==> src/rtl/ddc_quad_mixer_decim.sv <==
// Quadrature mixer (I = x*cos, Q = -x*sin) followed by integrate-and-dump decimation.
// Latency: 3 clk from an accepted input sample to the out_valid strobe of the block it closes.
// No backpressure: accepts one sample per cycle when in_valid is high; outputs are a strobe.
module ddc_quad_mixer_decim #(
    parameter int ADC_W     = 10,
    parameter int LO_W      = 10,
    parameter int OUT_W     = 16,
    parameter int OUT_SHIFT = 10
) (
    input  logic                    clk,
    input  logic                    reset_n,
    input  logic [ADC_W-1:0]        adc_data,
    input  logic [LO_W-1:0]         lo_sin,
    input  logic [LO_W-1:0]         lo_cos,
    input  logic                    in_valid,
    input  logic                    clr,
    input  logic [7:0]              dec_len,
    output logic signed [OUT_W-1:0] i_out,
    output logic signed [OUT_W-1:0] q_out,
    output logic                    out_valid,
    output logic                    sat
);

    localparam int P = ADC_W + LO_W;
    localparam int A = P + 8;
    localparam logic signed [A-1:0] OMAX = A'((2 ** (OUT_W - 1)) - 1);
    localparam logic signed [A-1:0] OMIN = ~OMAX;

    // Stage 1: signed ADC sample, LO samples and the block length travelling with the sample
    logic signed [ADC_W-1:0] x_q, x_d;
    logic signed [LO_W-1:0]  sin1_q, sin1_d, cos1_q, cos1_d;
    logic [7:0]              len1_q, len1_d;
    logic                    v1_q, v1_d;
    // Stage 2: full-precision products
    logic signed [P-1:0]     p_i_q, p_i_d, p_q_q, p_q_d;
    logic [7:0]              len2_q, len2_d;
    logic                    v2_q, v2_d;
    // Stage 3: accumulators, sample counter, block length and outputs
    logic signed [A-1:0]     acc_i_q, acc_i_d, acc_q_q, acc_q_d;
    logic [7:0]              cnt_q, cnt_d, len_reg_q, len_reg_d;
    logic signed [OUT_W-1:0] i_out_q, i_out_d, q_out_q, q_out_d;
    logic                    out_valid_q, out_valid_d, sat_q, sat_d;

    // Scale a block sum down and clip it; MSB of the result flags clipping.
    function automatic logic [OUT_W:0] sat_fn(input logic signed [A-1:0] v);
        logic signed [A-1:0] s;
        s = v >>> OUT_SHIFT;
        if (s > OMAX)      return {1'b1, OMAX[OUT_W-1:0]};
        else if (s < OMIN) return {1'b1, OMIN[OUT_W-1:0]};
        else               return {1'b0, s[OUT_W-1:0]};
    endfunction

    // Stage 1: offset-binary to two's complement (MSB flip); data regs load only on valid
    always_comb begin
        x_d    = x_q;
        sin1_d = sin1_q;
        cos1_d = cos1_q;
        len1_d = len1_q;
        v1_d   = in_valid & ~clr;
        if (in_valid) begin
            x_d    = {~adc_data[ADC_W-1], adc_data[ADC_W-2:0]};
            sin1_d = lo_sin;
            cos1_d = lo_cos;
            len1_d = dec_len;
        end
    end

    // Stage 2: sign-extend to product width so (-2^(N-1))^2 cannot overflow
    logic signed [P-1:0] x_ext, sin_ext, cos_ext, prod_s;
    always_comb begin
        x_ext   = {{LO_W{x_q[ADC_W-1]}}, x_q};
        sin_ext = {{ADC_W{sin1_q[LO_W-1]}}, sin1_q};
        cos_ext = {{ADC_W{cos1_q[LO_W-1]}}, cos1_q};
        prod_s  = '0;
        p_i_d   = p_i_q;
        p_q_d   = p_q_q;
        len2_d  = len2_q;
        v2_d    = v1_q & ~clr;
        if (v1_q) begin
            p_i_d  = x_ext * cos_ext;
            prod_s = x_ext * sin_ext;
            p_q_d  = -prod_s;
            len2_d = len1_q;
        end
    end

    // Stage 3: integrate, dump on the last sample of a block; block length is fixed by its first sample
    logic signed [A-1:0] sum_i, sum_q;
    logic [7:0]          cur_len, eff_len;
    logic                last;
    logic [OUT_W:0]      ri, rq;
    always_comb begin
        sum_i       = acc_i_q + {{8{p_i_q[P-1]}}, p_i_q};
        sum_q       = acc_q_q + {{8{p_q_q[P-1]}}, p_q_q};
        cur_len     = (cnt_q == 8'd0) ? len2_q : len_reg_q;
        eff_len     = (cur_len == 8'd0) ? 8'd1 : cur_len;
        last        = (cnt_q == eff_len - 8'd1);
        ri          = sat_fn(sum_i);
        rq          = sat_fn(sum_q);
        acc_i_d     = acc_i_q;
        acc_q_d     = acc_q_q;
        cnt_d       = cnt_q;
        len_reg_d   = len_reg_q;
        i_out_d     = i_out_q;
        q_out_d     = q_out_q;
        sat_d       = sat_q;
        out_valid_d = 1'b0;
        if (clr) begin
            acc_i_d = '0;
            acc_q_d = '0;
            cnt_d   = 8'd0;
        end else if (v2_q) begin
            if (cnt_q == 8'd0) len_reg_d = eff_len;
            if (last) begin
                i_out_d     = ri[OUT_W-1:0];
                q_out_d     = rq[OUT_W-1:0];
                sat_d       = ri[OUT_W] | rq[OUT_W];
                out_valid_d = 1'b1;
                acc_i_d     = '0;
                acc_q_d     = '0;
                cnt_d       = 8'd0;
            end else begin
                acc_i_d = sum_i;
                acc_q_d = sum_q;
                cnt_d   = cnt_q + 8'd1;
            end
        end
    end

    // State registers for all three stages
    always_ff @(posedge clk or negedge reset_n) begin
        if (!reset_n) begin
            x_q         <= '0;
            sin1_q      <= '0;
            cos1_q      <= '0;
            len1_q      <= '0;
            v1_q        <= 1'b0;
            p_i_q       <= '0;
            p_q_q       <= '0;
            len2_q      <= '0;
            v2_q        <= 1'b0;
            acc_i_q     <= '0;
            acc_q_q     <= '0;
            cnt_q       <= '0;
            len_reg_q   <= '0;
            i_out_q     <= '0;
            q_out_q     <= '0;
            out_valid_q <= 1'b0;
            sat_q       <= 1'b0;
        end else begin
            x_q         <= x_d;
            sin1_q      <= sin1_d;
            cos1_q      <= cos1_d;
            len1_q      <= len1_d;
            v1_q        <= v1_d;
            p_i_q       <= p_i_d;
            p_q_q       <= p_q_d;
            len2_q      <= len2_d;
            v2_q        <= v2_d;
            acc_i_q     <= acc_i_d;
            acc_q_q     <= acc_q_d;
            cnt_q       <= cnt_d;
            len_reg_q   <= len_reg_d;
            i_out_q     <= i_out_d;
            q_out_q     <= q_out_d;
            out_valid_q <= out_valid_d;
            sat_q       <= sat_d;
        end
    end

    assign i_out     = i_out_q;
    assign q_out     = q_out_q;
    assign out_valid = out_valid_q;
    assign sat       = sat_q;

endmodule
==> config.mk <==
export PLATFORM = ihp-sg13g2
export DESIGN_NAME = ddc_quad_mixer_decim
export DESIGN_NICKNAME = d
export VERILOG_FILES = /design/src/rtl/ddc_quad_mixer_decim.sv
export SDC_FILE = /design/constraint.sdc
export NUM_CORES = 1
export LEC_CHECK = 0
export ABC_AREA = 1
export BUFFER_PORTS_ARGS = -buffer_cell sg13g2_buf_4
export CAP_MARGIN = 20
export CORE_ASPECT_RATIO = 0.75
export CORE_UTILIZATION = 25
export CTS_CLUSTER_SIZE = 7
export DETAILED_ROUTE_END_ITERATION = 10
export GPL_ROUTABILITY_DRIVEN = 0
export PLACE_DENSITY = 0.43
export SLEW_MARGIN = 20
export SYNTH_ARGS = -nofsm -noshare
export SYNTH_HDL_FRONTEND = slang
export SYNTH_SLANG_ARGS = --single-unit
export TNS_END_PERCENT = 20
==> constraint.sdc <==
create_clock -name clk -period 3.2 [get_ports clk]
set_input_delay 0 -clock clk [delete_from_list [all_inputs] [get_ports clk]]
set_output_delay 0 -clock clk [all_outputs]
set_load 0.03 [all_outputs]
==> summary.txt <==
Mapped Cells: 2751
Post-layout instance area: 39900 sq um
Failing checks: fanout limit
Register area share after synthesis: 0.278
Io pins: 76
Critical register-to-register path endpoint: p_i_q[9]
Initial antenna violation count: 0
Layout cell share with drive strength beyond 1: 0.111
Detailed Place HPWL: 57.5 mm
Area of the multi-input gates: 21600 sq um
Top-area cell type share of the netlist area: 0.278
Reg clk slew, reported paths: 0.02 ns
Final ANT Viol Nets: 0
R2R Path Start: x_q[1]
Cts bufs inserted: 49
Slowest cell delay on critical path: 0.21 ns
PortBufs: 75
Worst EP arrival: 3.28 ns
Pre-Repair DR Iteration Count: 4
Final TNS setup: 0 ns
1st-iter DRT viols: 461
Post-Syn Nets: 2793
Final Skew: 0.0173 ns
Least-Margin Pin Slew: 0.308 ns
Fill count: 9330
Max VDD drop: 25.1 mV
WP buf/inv: 13
H-Tree Depth: 5
Layout area overhead: 17.2%
FF+latch count, synth: 193
Final Cycle Share: 0.966
Post-synthesis cell type count: 33
Largest net degree at the start of global routing: 17
Mean Syn Cell Area: 12.4 sq um
CTS sink count: 193
Post-synth top area cell: dfrbpq_1
Die H: 354 um
Element type at the critical path end: register
Reg2Reg Setup Slack: 0.11 ns
Total GRT Usage: 0.0552
CTS tree: done
Max Freq: 0.324 GHz
Register Area: 9490 sq um
Root buffer cell: buf_16
Number of inserted diodes: 0
Max cap viols: 0
CTS max path bufs: 3
CP max FO: 5
Clock Latency Late Sink: 0.31 ns
Max-fanout violation count: 1
Top cells by area, synth: dfrbpq_1, nand2_1, xnor2_1
Post-DP Area: 35700 sq um
Std-Cell Rows: 84
Tmin final: 3.09 ns
Synthesized cell area: 34000 sq um
Final hold vios: 0
CP required: 3.39 ns
Post-synth top cells: nand2_1, inv_1, xnor2_1
Final wirelength: 70.3 mm
Synth warn: 1
Vias in the first global route: 18.1k
Most common cell in the netlist: nand2_1
DIE AREA: 163000 sq um
Well Taps: 0
Final setup violation count: 0
Status: finished with violations
CP Launch Type: register
Drt drc: 0
CP max-delay cell: dfrbpq_2
WL per Instance: 22.3 um
Slew Viols, Final: 0
PwrDens: 495 nW/um^2
Starting Density: 0.252
RSZ-0062 raised after global routing: yes
P_leak: 6140 nW
Gr ovfl total: 0
Worst min path class: input pin to async pin
Main flop type after synthesis: dfrbpq_1
Die X: 461 um
Critical path type: register to register
CP top delay family: XOR/XNOR gates
Slew margin rel.: 0.877
FF-to-FF path depth: 27
First-pass GRT wire length: 109 mm
Most common cell on crit path: buf_1
Vias per inst: 5.40
Core Area: 135000 sq um
# nets final: 3195
Vias post-DR: 17.0k
placed cells by master (no fill, tap or decap), drive strengths merged, types with 17 or more instances in the layout:
cell type    count
and2            74
dfrbpq         193
nor2           227
xor2           221
or2             26
a22oi           26
inv            274
nand3           94
o21ai          191
dlygate4sd3     40
nor3            19
xnor2          260
a21o            60
nand4           17
a21oi          151
nand2b          65
nand2          620
nor2b           74
buf            495
flip-flops by register name (all words and copies together) (netlist names), 8 cells and up:
signal     flops
acc_i_q       28
acc_q_q       28
cnt_q          8
cos1_q        10
i_out         16
len1_q         8
len2_q         8
len_reg_q      8
p_i_q         20
p_q_q         19
q_out         16
sin1_q        10
x_q           10
layout make-up:
class / instances / share of cell area
Clock inverter: 1 / 0.000137
Sequential cell: 193 / 0.238
Multi-Input combinational cell: 2150 / 0.541
Clock buffer: 49 / 0.0558
Timing Repair Buffer: 486 / 0.126
Inverter: 273 / 0.0385
routing by layer:
| metal | global-route usage | wire length [um] |
|---|---|---|
| Metal4 | 0 | 349 |
| Metal5 | 0 | 0 |
| Metal3 | 0.108 | 36200 |
| Metal2 | 0.113 | 33700 |
power breakdown:
group	internal, W	switching, W
sequential	0.00400	0.000266
combinational	0.00564	0.00668
clock	0.00222	0.000925
per-stage QoR:
stage                     setup WS (ns)  instances  hold slack [ns]   util  power [W]
after floorplan                   0.426       2751           0.0765      -     0.0136
after global placement           -0.153       2967            0.157  0.265     0.0161
after detailed placement         -0.136       2967            0.158  0.265     0.0161
after CTS                       -0.0244       3058           0.0529  0.286     0.0194
after global routing             -0.206       3152            0.113  0.295     0.0215
final                             0.110       3152            0.114  0.295     0.0197
worst max-delay path by stage:
stage | from | endpoint | slack [ns] | depth (start not counted)
final | x_q[1] | p_i_q[9] | 0.11 | 27
after CTS | acc_i_q[1] | i_out[2] | -0.02 | 30
after detailed placement | acc_q_q[1] | q_out[2] | -0.14 | 31
after floorplan | x_q[1] | p_q_q[18] | 0.43 | 29
after global routing | x_q[1] | p_i_q[18] | -0.21 | 27
after global placement | acc_q_q[1] | q_out[5] | -0.15 | 31
kinds of logic after synthesis:
family | count (synthesis) | synth area share
xor+xnor | 481 | 0.205
buf+inv | 408 | 0.0948
mux | 15 | 0.00800
simple gates | 1226 | 0.291
compound gates | 428 | 0.123
flops | 193 | 0.278
worst register-to-register path, stage by stage (launching register included):
cell and delay, ns:
dfrbpq_2 0.21, buf_8 0.09, nand2_2 0.06, xor2_1 0.14, xnor2_1 0.16, xnor2_1 0.15, xnor2_1 0.18, xor2_1 0.19
xnor2_1 0.15, xor2_1 0.17, xor2_1 0.17, xnor2_1 0.12, xnor2_1 0.13, xnor2_1 0.15, buf_1 0.10, buf_1 0.07
buf_1 0.06, buf_1 0.06, buf_1 0.06, buf_1 0.06, buf_1 0.06, buf_1 0.06, buf_1 0.06, buf_1 0.06
buf_1 0.06, buf_1 0.07, xnor2_1 0.09, a21oi_1 0.07
what timing repair did:
item | 4_1_cts | 5_1_grt
gates cloned | 0 | 0
setup buffers | 1 | 95
pin swaps | 1 | 79
hold buffers | 40 | 0
resized for setup | 1 | 114
endpoints found under the setup margin | 20 | 96
endpoints found under the hold margin | 41 | 0
No activity file was read; power rests on OpenSTA's default activity.
